[src/rtl/cselecta_m_n_pkg.sv]
// cselecta_m_n_pkg: parameter legality helper shared by the carry-select adder files.
`default_nettype none

package cselecta_m_n_pkg;

  function automatic bit cs_params_ok(input int m, input int n);
    return (m >= 1) && (n >= 1) && (n <= m) && ((m % n) == 0);
  endfunction

endpackage

`default_nettype wire

[src/rtl/cselecta_m_n_rca_n.sv]
// rca_n: N-bit ripple-carry adder built from a generated chain of full adders.
`default_nettype none

module rca_n #(
  parameter int N = 4
) (
  input  logic [N-1:0] a,
  input  logic [N-1:0] b,
  input  logic         cin,
  output logic [N-1:0] s,
  output logic         cout
);

  logic [N:0] c;

  assign c[0] = cin;

  for (genvar i = 0; i < N; i++) begin : g_fa
    assign s[i]   = a[i] ^ b[i] ^ c[i];
    assign c[i+1] = (a[i] & b[i]) | (c[i] & (a[i] ^ b[i]));
  end

  assign cout = c[N];

endmodule

`default_nettype wire

[src/rtl/cselecta_m_n.sv]
// cselecta_m_n: M-bit carry-select adder in N-bit slices, {Cout, Sum} registered once.
`default_nettype none

module cselecta_m_n
  import cselecta_m_n_pkg::*;
#(
  parameter int M = 32,
  parameter int N = 4
) (
  input  logic         clk,
  input  logic         rst_n,
  input  logic [M-1:0] A,
  input  logic [M-1:0] B,
  output logic [M-1:0] Sum,
  output logic         Cout
);

  localparam int NSLICE = M / N;

  if (!cs_params_ok(M, N)) begin : g_bad_params
    $error("cselecta_m_n: illegal M=%0d N=%0d (need 1<=N<=M, M%%N==0)", M, N);
  end

  logic [NSLICE-1:0] c;
  logic [M-1:0]      sum_d;
  logic              cout_d;
  logic [M-1:0]      sum_q;
  logic              cout_q;

  for (genvar k = 0; k < NSLICE; k++) begin : g_slice
    if (k == 0) begin : g_first
      rca_n #(.N(N)) u_rca (
        .a   (A[N-1:0]),
        .b   (B[N-1:0]),
        .cin (1'b0),
        .s   (sum_d[N-1:0]),
        .cout(c[0])
      );
    end else begin : g_sel
      logic [N-1:0] s0;
      logic [N-1:0] s1;
      logic         co0;
      logic         co1;

      rca_n #(.N(N)) u_rca0 (
        .a   (A[k*N +: N]),
        .b   (B[k*N +: N]),
        .cin (1'b0),
        .s   (s0),
        .cout(co0)
      );

      rca_n #(.N(N)) u_rca1 (
        .a   (A[k*N +: N]),
        .b   (B[k*N +: N]),
        .cin (1'b1),
        .s   (s1),
        .cout(co1)
      );

      // Incoming carry only steers muxes; it never ripples through this slice.
      assign sum_d[k*N +: N] = c[k-1] ? s1 : s0;
      assign c[k]            = c[k-1] ? co1 : co0;
    end
  end

  assign cout_d = c[NSLICE-1];

  always_ff @(posedge clk or negedge rst_n) begin
    if (!rst_n) begin
      sum_q  <= '0;
      cout_q <= 1'b0;
    end else begin
      sum_q  <= sum_d;
      cout_q <= cout_d;
    end
  end

  assign Sum  = sum_q;
  assign Cout = cout_q;

endmodule

`default_nettype wire

[config.mk]
export PLATFORM = asap7
export DESIGN_NAME = cselecta_m_n
export DESIGN_NICKNAME = d
export VERILOG_FILES = /design/src/rtl/cselecta_m_n_pkg.sv /design/src/rtl/cselecta_m_n_rca_n.sv /design/src/rtl/cselecta_m_n.sv
export SDC_FILE = /design/constraint.sdc
export NUM_CORES = 1
export LEC_CHECK = 0
export BUFFER_PORTS_ARGS = -buffer_cell BUFx2_ASAP7_75t_R
export CAP_MARGIN = 30
export CORE_UTILIZATION = 42
export CORNER = WC
export CTS_BUF_LIST = BUFx16f_ASAP7_75t_R
export DETAILED_ROUTE_END_ITERATION = 10
export GPL_TIMING_DRIVEN = 0
export HOLD_SLACK_MARGIN = 5.0
export PLACE_DENSITY = 0.81
export SYNTH_ARGS = -nofsm -noshare
export SYNTH_HDL_FRONTEND = slang
export SYNTH_SLANG_ARGS = --single-unit
export TNS_END_PERCENT = 1
[constraint.sdc]
# times in ps, capacitances in fF
create_clock -name clk -period 1990 [get_ports clk]
set_clock_uncertainty 15 [all_clocks]
set_input_delay 298.5 -clock clk [delete_from_list [all_inputs] [get_ports clk]]
set_output_delay 298.5 -clock clk [all_outputs]
set_load 5 [all_outputs]
# ---- Word level (Yosys, flattened, before mapping)
# Index checks and enable logic that the tools add are counted.
dict set report word_totals {
  elab_cells 229
  output_inout_bits 33
  register_bits 33
  input_bits 66
}
dict set report classes {
  n_bitwise 213
  mux 14
}
# cell n
set ops {}
lappend ops {{$and A1 B1 Y1} 77}
lappend ops {{$xor A1 B1 Y1} 77}
lappend ops {{$or A1 B1 Y1} 52}
lappend ops {{$mux W4} 7}
lappend ops {{$mux W1} 7}
lappend ops {{$not A1 Y1} 7}

# ---- Longest topological paths before layout
# Gate-level depths: netlist (run 1).
dict set report depth {
  word_depth 15
  ltp_mapped 56
  mapped_depth_nobuf 56
}

# ---- Cells and area by module
# From an unflattened synthesis (run 1), not the netlist that was laid out.
dict set report hier_totals {
  hier_cells 354
  hier_area_um2 45.111
}
# mod cells_each n_inst area_each_um2 seq_area_each_um2
set modules_own_cells {}
lappend modules_own_cells {cselecta_m_n 174 1 24.115 12.510}
lappend modules_own_cells {rca_n 12 15 1.400 0.000}

# ---- Worst setup path before layout (run 1)
# No wires, ideal clock.
dict set report synth_path {
  path_type {input to register}
  start {in A[0]}
  end {reg sum_q[31], in the netlist Sum[31]}
  t_required_ps 1939.1
  arrival_time_ps 2152.9
  path_slack_ps -213.8
  path_stages 56
  n_path_buf 0
  setup_time_ps 35.9
  cell_sequence {AND2x2 > FAx1 > INVx1 > FAx1 > INVx1 > FAx1 > INVx1 > MAJx2 > FAx1 > INVx1 > FAx1 > INVx1 > FAx1 > INVx1 > MAJx2 > FAx1 > INVx1 > FAx1 > (+20 left out) > FAx1 > INVx1 > FAx1 > INVx1 > MAJx2 > FAx1 > INVx1 > FAx1 > INVx1 > FAx1 > INVx1 > MAJx2 > FAx1 > INVx1 > FAx1 > INVx1 > FAx1 > INVx1}
}
dict set report synth_between {
  elab_chain_len 14
}
# element line
set synth_rtl {}
lappend synth_rtl {{start, declared} cselecta_m_n.sv:12} ;# input logic [M-1:0] A,
lappend synth_rtl {{$and A1 B1 Y1 (2 in a row)} cselecta_m_n_rca_n.sv:20} ;# assign c[i+1] = (a[i] & b[i]) | (c[i] & (a[i] ^ b[i]));
lappend synth_rtl {{$or A1 B1 Y1} cselecta_m_n_rca_n.sv:20}
lappend synth_rtl {{$and A1 B1 Y1} cselecta_m_n_rca_n.sv:20}
lappend synth_rtl {{$or A1 B1 Y1} cselecta_m_n_rca_n.sv:20}
lappend synth_rtl {{$and A1 B1 Y1} cselecta_m_n_rca_n.sv:20}
lappend synth_rtl {{$or A1 B1 Y1} cselecta_m_n_rca_n.sv:20}
lappend synth_rtl {{$mux W1 (6 in a row)} cselecta_m_n.sv:63} ;# assign c[k] = c[k-1] ? co1 : co0;
lappend synth_rtl {{$mux W4} cselecta_m_n.sv:62} ;# assign sum_d[k*N +: N] = c[k-1] ? s1 : s0;
lappend synth_rtl {{named net sum_d[31]} cselecta_m_n.sv:25} ;# logic [M-1:0] sum_d;
lappend synth_rtl {{end signal, assigned} cselecta_m_n.sv:74} ;# sum_q <= sum_d;
lappend synth_rtl {{end, declared} cselecta_m_n.sv:27} ;# logic [M-1:0] sum_q;
# The timed path passes the listed nets, and every way through them passes these cells.

# ---- Final worst setup path (run 1)
# Ends and elaborated chain as after synthesis.

==> results of run 1 <==
cells in the final DEF, fill, tap and decap left out, drive strengths merged:
cell	instances
BUF	115
INV	84
DFFASRHQN	33
TIEHI	33
FA	24
XNOR2	9
MAJ	7
XOR2	6
AND2	1
layout make-up:
| class | instances | share of cell area |
|---|---|---|
| multi-input cells | 47 | 0.2273 |
| flip-flops and latches | 33 | 0.3317 |
| repair buffers | 110 | 0.2196 |
| clock buffers | 5 | 0.04252 |
| clock inverters | 3 | 0.003479 |
| inverters | 81 | 0.09393 |
| tie cells | 33 | 0.03827 |
| well taps | 56 | 0.04329 |
what timing repair did:
item                       in CTS  in global routing
pin swaps                       5                  5
resized for setup               8                  0
setup buffers                   7                  5
setup endpoints to repair       7                  6
layer usage:
metal | up-vias | global-route usage | share of wire
M6 | 0 | 0 | 0
M2 | 848 | 0.09352 | 0.21
M7 | - | 0 | 0
M3 | 128 | 0.1351 | 0.52
M1 | 608 | - | -
M4 | 89 | 0.02268 | 0.11
M5 | 0 | 0.05582 | 0.17
flip-flops by register name, summed over array words and instances (netlist names):
signal,count
Cout,1
Sum,32
power breakdown:
part	internal, mW	total (mW)	switching (mW)
sequential	0.0177	0.0186	0.000823
clock	0.0137	0.0196	0.00587
combinational	0.00830	0.0210	0.0125
worst min path at each step:
stage / end / start / slack [ps] / cells after the start
floorplan: Cout$_DFF_PN0_ / rst_n / 255 / 0
global placement: Sum[8]$_DFF_PN0_ / A[8] / 303 / 2
detailed placement: Sum[20]$_DFF_PN0_ / A[20] / 304 / 2
CTS: Sum[20]$_DFF_PN0_ / A[20] / 246 / 2
global route: Sum[20]$_DFF_PN0_ / A[20] / 245 / 2
finish: Sum[8]$_DFF_PN0_ / A[8] / 246 / 2
metrics by stage:
step                setup WS [ps]  total power [mW]  utilization
CTS                        -203.2           0.05950       0.6489
detailed placement         -352.1           0.03929       0.6044
finish                     -167.5           0.05926       0.6553
floorplan                  -213.8           0.03205            -
global route               -276.6           0.06114       0.6553
global placement           -308.3           0.03897       0.6044
cell families (layout without fill, tap and decap cells):
family	after synthesis	after routing	share of synthesized area
buf+inv	81	199	0.1440
simple gates	1	1	0.003555
flops	33	33	0.5083
fa+ha+maj	31	31	0.2364
other cells	1	33	0.001777
xor+xnor	15	15	0.1060
==> flow_metrics.tcl, run 1 <==
set metrics [dict create \
    cts_sinks 33 \
    cpPeakStageDelay_ps 64 \
    die_w_um 9.654 \
    peakVddDrop_mv 0.5481 \
    cts_hold_repair.buffers 0 \
    viasPerCell 4.546 \
    crit_fanout 2 \
    die_y_um 9.654 \
    ios 99 \
    synth_top_area_share 0.5083 \
    route.detailed.drc 0 \
    initial_utilization 0.4276 \
    yosysUniqueCellTypes 9 \
    syn_area_um2 24.61 \
    synth_async_sr_flop_share 1.000 \
    design_area_um2 37.72 \
    num-nets-final 401 \
    place_inst 348 \
    endpoint "Sum[31]$_DFF_PN0_" \
    clockBufferDepth 2 \
    status "finished with violations" \
    synthTopCellsByCount "INVx1, DFFASRHQNx1, FAx1" \
    routabilityCongestion 0.5191 \
    crit_slowest_cell "FAx1" \
    cp-startpoint "A[0]" \
    core-area_um2 57.56 \
    hp-class "in -> reg" \
    worst_setup_path_end_kind "register" \
    numCtsBuffers 5 \
    cts_root_buffer "BUFx16f" \
    vias 1673 \
    wl_m2_um 94 \
    power_density_mw_per_mm2 1571 \
    critPathKind "in -> reg" \
    stdcell_count 368 \
    layout-drive-gt1-share 0.3974 \
    drtIter0Drc 33 \
    area_growth_syn_to_layout_pct 53.26 \
    grt_overflow 0 \
    grt_pass1_wl_um 709 \
    drtAntennaViolNets 0 \
    io_buffer_count 98 \
    antenna_cells 0 \
    rows 28 \
    multi_input_area_um2 8.573 \
    holdWs_ps 245.7 \
    htreeDepth 2 \
    slew_headroom 0.3152 \
    hold_viol 0 \
    finalSetupTns_ps -436.3 \
    worstPathRequired_ps 1993 \
    setup_viol 4 \
    syn_inst 162 \
    yosysSeqAreaShare 0.5083 \
    leakage_nw 311.9 \
    wirelength_um 454 \
    cts_tree "done" \
    crit_path_start_kind "primary input" \
    violations "setup timing" \
    firstDrtPassIters 3 \
    grt_pass1_vias 1781 \
    wl_m4_um 49 \
    m3_length_um 235 \
    grt_start_max_net_pins 34 \
    cts.clk_slew.worst_paths_ps 13 \
    crit_arrival_ps 2161 \
    synthTopCellsByArea "DFFASRHQNx1, FAx1, INVx1" \
    register_area_um2 12.51 \
    yosysMostFrequentCell "INVx1" \
    hpwl_um 417.7 \
    grt_usage 0.06231 \
    ys_warn_count 1 \
    maxCapViolations 0 \
    dieArea_um2 93.20 \
    finalCritPeriodShare 1.084 \
    crit_cells 57 \
    clock.fmax_mhz 463.5 \
    rsz0062_at_grt "yes" \
    crit_buf_inv 25 \
    place_area_um2 34.79 \
    tightest_slew_ps 219.1 \
    worst_slack_ps -167.5 \
    fill_cells 306 \
    period_needed_ps 2158 \
    crit_family "adder cells" \
    ys_seq_elements 33 \
    synth.avg_cell_area_um2 0.1519 \
    synth_top_cell_by_area "DFFASRHQNx1" \
    wl_per_cell_um 1.234 \
    finalMaxSlewViolations 0 \
    synth_ff_type "DFFASRHQNx1" \
]
Power figures use the tool's default switching activity.
==> inputs of run 2 (changes only) <==
Settings changed: CAP_MARGIN 30 to default, PLACE_DENSITY 0.81 to 0.74, SYNTH_HIERARCHICAL from default to 1, SYNTH_MINIMUM_KEEP_SIZE from default to 0.
==> flow_metrics.tcl, run 2 <==
set metrics [dict create \
    antenna_cells 0 \
    initial_utilization 0.4263 \
    slew_headroom 0.3318 \
    wl_per_cell_um 1.299 \
    yosysMostFrequentCell "INVx3" \
    critPathKind "in -> reg" \
    tightest_slew_ps 213.8 \
    worst_setup_path_end_kind "register" \
    grt_overflow 0 \
    viasPerCell 4.900 \
    peakVddDrop_mv 0.7419 \
    power_density_mw_per_mm2 1550 \
    firstDrtPassIters 4 \
    crit_arrival_ps 936 \
    wirelength_um 756 \
    synth_async_sr_flop_share 1.000 \
    finalSetupTns_ps 0 \
    largest_reg_flops 32 \
    rsz0062_at_grt "no" \
    htreeDepth 2 \
    power_switching_uw 35.17 \
    syn_area_um2 45.11 \
    crit_slowest_cell "AND4x1" \
    place_area_um2 56.48 \
    cts_resized 0 \
    worstPathRequired_ps 1996 \
    grt_use_m2 0.1123 \
    hp-class "in -> async" \
    grt_start_max_net_pins 34 \
    clock.fmax_mhz 1076 \
    cts_root_buffer "BUFx16f" \
    cts_sinks 33 \
    core-area_um2 105.8 \
    final_common_cell "INVx3" \
    pwr-share-seq 0.240 \
    ios 99 \
    crit_fanout 10 \
    power_frac_clock 0.225 \
    finalMaxSlewViolations 0 \
    grt_usage 0.06516 \
    synth_top_area_share 0.2773 \
    cts.clk_slew.worst_paths_ps 14 \
    design_area_um2 58.26 \
    cts_tree "done" \
    yosysUniqueCellTypes 22 \
    power_frac_comb 0.536 \
    area_growth_syn_to_layout_pct 29.15 \
    vias 2852 \
    routabilityCongestion 0.5320 \
    synthTopCellsByCount "INVx3, FAx1, INVx1" \
    yosysSeqAreaShare 0.2773 \
    final_cell_mix "INVx3, BUFx2, FAx1, INVx1, TIEHIx1" \
    status "complete, no violations" \
    period_needed_ps 929.6 \
    rows 38 \
    clockBufferDepth 2 \
    syn_inst 354 \
    crit_family "buffers and inverters" \
    route.detailed.drc 0 \
    grt_use_m3 0.1484 \
    grt_pass1_vias 3252 \
    cts_hold_repair.buffers 0 \
    top_usage_layer "M3" \
    maxCapViolations 0 \
    path_cells "BUFx2 -> FAx1 -> INVx3 -> FAx1 -> INVx3 -> FAx1 -> INVx3 -> FAx1 -> INVx3 -> BUFx6f -> NAND2x2 -> OAI21x1 -> BUFx6f -> OAI21x1 -> AND4x1 -> BUFx2 -> OA211x2 -> AO21x2" \
    wl_m2_um 208 \
    grtUsagem4 0.02026 \
    crit_path_start_kind "primary input" \
    hold_viol 0 \
    drtIter0Drc 61 \
    layout-drive-gt1-share 0.5474 \
    finalCritPeriodShare 0.4671 \
    wl_m4_um 67 \
    crit_buf_inv 8 \
    synth.avg_cell_area_um2 0.1274 \
    ys_seq_elements 33 \
    die_y_um 12.36 \
    cpPeakStageDelay_ps 72 \
    dieArea_um2 152.8 \
    numCtsBuffers 5 \
    postCtsSetupRepairBufs 0 \
    die_w_um 12.36 \
    drtAntennaViolNets 0 \
    synth_top_cell_by_area "DFFASRHQNx1" \
    grt_pass1_wl_um 1292 \
    num-nets-final 631 \
    m3_length_um 408 \
    synth_ff_type "DFFASRHQNx1" \
    sw_frac_of_total 0.3894 \
    setup_viol 0 \
    hpwl_um 706 \
    ys_warn_count 47 \
    io_buffer_count 98 \
    p_int_uw 54.62 \
    synthTopCellsByArea "DFFASRHQNx1, FAx1, INVx3" \
    leakage_nw 516.4 \
]
[run 2: cell count changes in the layout (fill, tap and decap cells not counted), moves of 8 or more]
cell     change
INVx3      +121
INVx1       -41
FAx1        +36
AO21x1      +22
AND2x2      +20
OA211x2     +10
AO21x2       +9
BUFx2        -9
XNOR2x1      -9
AND3x1       +8
TIELOx1      +8
[run 2: worst max path at each step]
stage	from	endpoint	slack (ps)	cells after the start
6_report	B[0]	Sum[25]$_DFF_PN0_	1060	18
5_1_grt	B[0]	Sum[25]$_DFF_PN0_	1034	18
4_1_cts	B[0]	Sum[25]$_DFF_PN0_	1056	18
3_5_place_dp	B[0]	Sum[25]$_DFF_PN0_	1003	18
3_3_place_gp	B[0]	Sum[26]$_DFF_PN0_	1009	18
2_1_floorplan	B[0]	Sum[24]$_DFF_PN0_	1079	17
[run 2: per-layer routing]
metal	share of wire	vias up
M5	0.095	0
M2	0.28	1506
M4	0.089	74
M6	0	0
M3	0.54	156
M7	0	-
M1	-	1116
[run 2: logic make-up (layout without fill, tap and decap cells)]
| family | after synthesis | after routing | share of synthesized area |
|---|---|---|---|
| adders and majority gates | 60 | 60 | 0.2715 |
| buffers and inverters | 166 | 272 | 0.2460 |
| other | 2 | 48 | 0.001939 |
| and+or+nand+nor | 35 | 35 | 0.07143 |
| AOI/OAI and AO/OA | 58 | 58 | 0.1319 |
| DFF | 33 | 33 | 0.2773 |
[run 2: cell type report]
type / count / area, um^2
fillers: 597 / 47.56
multi-input cells: 153 / 21.42
flip-flops and latches: 33 / 12.51
inverters: 162 / 10.59
repair buffers: 98 / 7.144
well taps: 76 / 2.216
tie cells: 48 / 2.100
clock buffers: 5 / 1.604
plain buffers: 4 / 0.5103
clock inverters: 3 / 0.1750
[run 2: metrics by stage]
| stage | hold WS, ps | worst slack, ps | util | instances | total power [mW] |
|---|---|---|---|---|---|
| 6_report | 274.8 | 1060 | 0.5506 | 582 | 0.09030 |
| 5_1_grt | 282.6 | 1034 | 0.5506 | 582 | 0.09391 |
| 4_1_cts | 277.4 | 1056 | 0.5506 | 582 | 0.09117 |
| 3_5_place_dp | 336.9 | 1003 | 0.5338 | 574 | 0.07065 |
| 3_3_place_gp | 336.0 | 1009 | 0.5338 | 574 | 0.07001 |
| 2_1_floorplan | 255.3 | 1079 | - | 400 | 0.05915 |
[run 2: power groups by stage]
stage / sequential [mW] / clock, mW / combinational, mW
5_1_grt: 0.0219 / 0.0213 / 0.0508
3_5_place_dp: 0.0219 / 0 / 0.0488
4_1_cts: 0.0217 / 0.0207 / 0.0488
6_report: 0.0216 / 0.0203 / 0.0484
2_1_floorplan: 0.0217 / 0 / 0.0374
3_3_place_gp: 0.0219 / 0 / 0.0482
==> inputs of run 3 (changes only) <==
Settings changed: PLACE_DENSITY 0.74 to 0.71.
Clock period 1990 ps to 901 ps, I/O delays scaled along.
==> flow_metrics.tcl, run 3 (synthesized netlist as in run 2, its figures left out) <==
set metrics [dict create \
    status "complete, no violations" \
    wl_m2_um 202 \
    grt_start_max_net_pins 34 \
    hpwl_um 691.9 \
    power_density_mw_per_mm2 3396 \
    cts_tree "done" \
    setup_viol 0 \
    rows 38 \
    viasPerCell 4.997 \
    postCtsSetupRepairBufs 0 \
    place_inst 574 \
    peakVddDrop_mv 1.937 \
    rsz0062_at_grt "no" \
    routabilityCongestion 0.5219 \
    initial_utilization 0.4263 \
    crit_fanout 10 \
    hp-class "in -> async" \
    route.detailed.drc 0 \
    finalSetupTns_ps 0 \
    finalMaxSlewViolations 0 \
    io_buffer_count 98 \
    total_power_uw 197.5 \
    critPathKind "in -> reg" \
    tightest_slew_ps 217.7 \
    wl_per_cell_um 1.274 \
    cts_hold_repair.buffers 0 \
    wl_m4_um 66 \
    area_growth_syn_to_layout_pct 28.89 \
    finalCritPeriodShare 0.8548 \
    cts_root_buffer "BUFx16f" \
    grt_pass1_vias 3171 \
    core-area_um2 105.8 \
    die_w_um 12.36 \
    slew_headroom 0.3198 \
    clockBufferDepth 2 \
    worstPathRequired_ps 906 \
    firstDrtPassIters 4 \
    largest_reg_flops 32 \
    final_common_cell "INVx3" \
    leakage_nw 515.0 \
    worst_setup_path_end_kind "register" \
    final_cell_mix "INVx3, BUFx2, FAx1, INVx1, TIEHIx1" \
    numCtsBuffers 5 \
    die_y_um 12.36 \
    grt_usage 0.06376 \
    maxCapViolations 0 \
    stdcell_count 580 \
    clock.fmax_mhz 1298 \
    cts.clk_slew.worst_paths_ps 13 \
    dieArea_um2 152.8 \
    ios 99 \
    hold_viol 0 \
    antenna_cells 0 \
    vias 2898 \
    drtAntennaViolNets 0 \
    design_area_um2 58.15 \
    m3_length_um 408 \
    grt_overflow 0 \
    layout-drive-gt1-share 0.5476 \
    grt_pass1_wl_um 1260 \
    crit_arrival_ps 776 \
    cts_sinks 33 \
    htreeDepth 2 \
    crit_path_start_kind "primary input" \
    holdWs_ps 111.8 \
    cts_resized 0 \
    place_area_um2 56.48 \
    num-nets-final 631 \
    period_needed_ps 770.2 \
    drtIter0Drc 98 \
    wirelength_um 739 \
]
## run 3: cell types whose count changed in the layout (fill, tap and decap cells not counted)
| cell | before | now |
|---|---|---|
| INVx1 | 43 | 42 |
| INVx3 | 121 | 120 |
## run 3: layer usage
metal  GRT usage  part of all wire
M2        0.1122              0.27
M3        0.1451              0.55
M4       0.01974             0.089
M5       0.03375             0.083
M6             0                 0
M7             0                 0
## run 3: through the flow
step           worst slack [ps]    util
2_1_floorplan             153.3       -
3_3_place_gp              84.71  0.5338
3_5_place_dp              77.05  0.5338
4_1_cts                   128.8  0.5495
5_1_grt                   107.3  0.5495
6_report                  130.8  0.5495
## run 3: final cells by class
class,instances,area [um^2]
plain buffers,4,0.5103
clock buffers,5,1.604
clock inverters,1,0.05832
fillers,611,47.68
inverters,162,10.59
multi-input cells,153,21.42
flip-flops and latches,33,12.51
well taps,76,2.216
tie cells,48,2.100
repair buffers,98,7.144
## run 3: worst max-delay path, stage by stage
cell	delay, ps
BUFx2	28
FAx1	48
INVx3	20
FAx1	46
INVx3	20
FAx1	45
INVx3	20
FAx1	46
INVx3	19
BUFx6f	33
NAND2x2	23
OAI21x1	24
BUFx6f	37
OAI21x1	14
AND4x1	73
BUFx2	66
OA211x2	50
AO21x2	24
## run 3: power by group
| group | internal, mW | total [mW] | switching, mW |
|---|---|---|---|
| sequential | 0.0450 | 0.0478 | 0.00266 |
| clock | 0.0300 | 0.0436 | 0.0135 |
| combinational | 0.0450 | 0.106 | 0.0607 |
## run 3: path summary, 6_finish.rpt
check | end | slack [ps] | startpoint | cells after the start
setup / recovery | Sum[24]$_DFF_PN0_ | 131 | B[0] | 18
hold / removal | Sum[2]$_DFF_PN0_ | 112 | rst_n | 1
max in group asynchronous | Sum[24]$_DFF_PN0_ | 717 | rst_n | 1
min in group clk | Sum[1]$_DFF_PN0_ | 119 | A[1] | 3
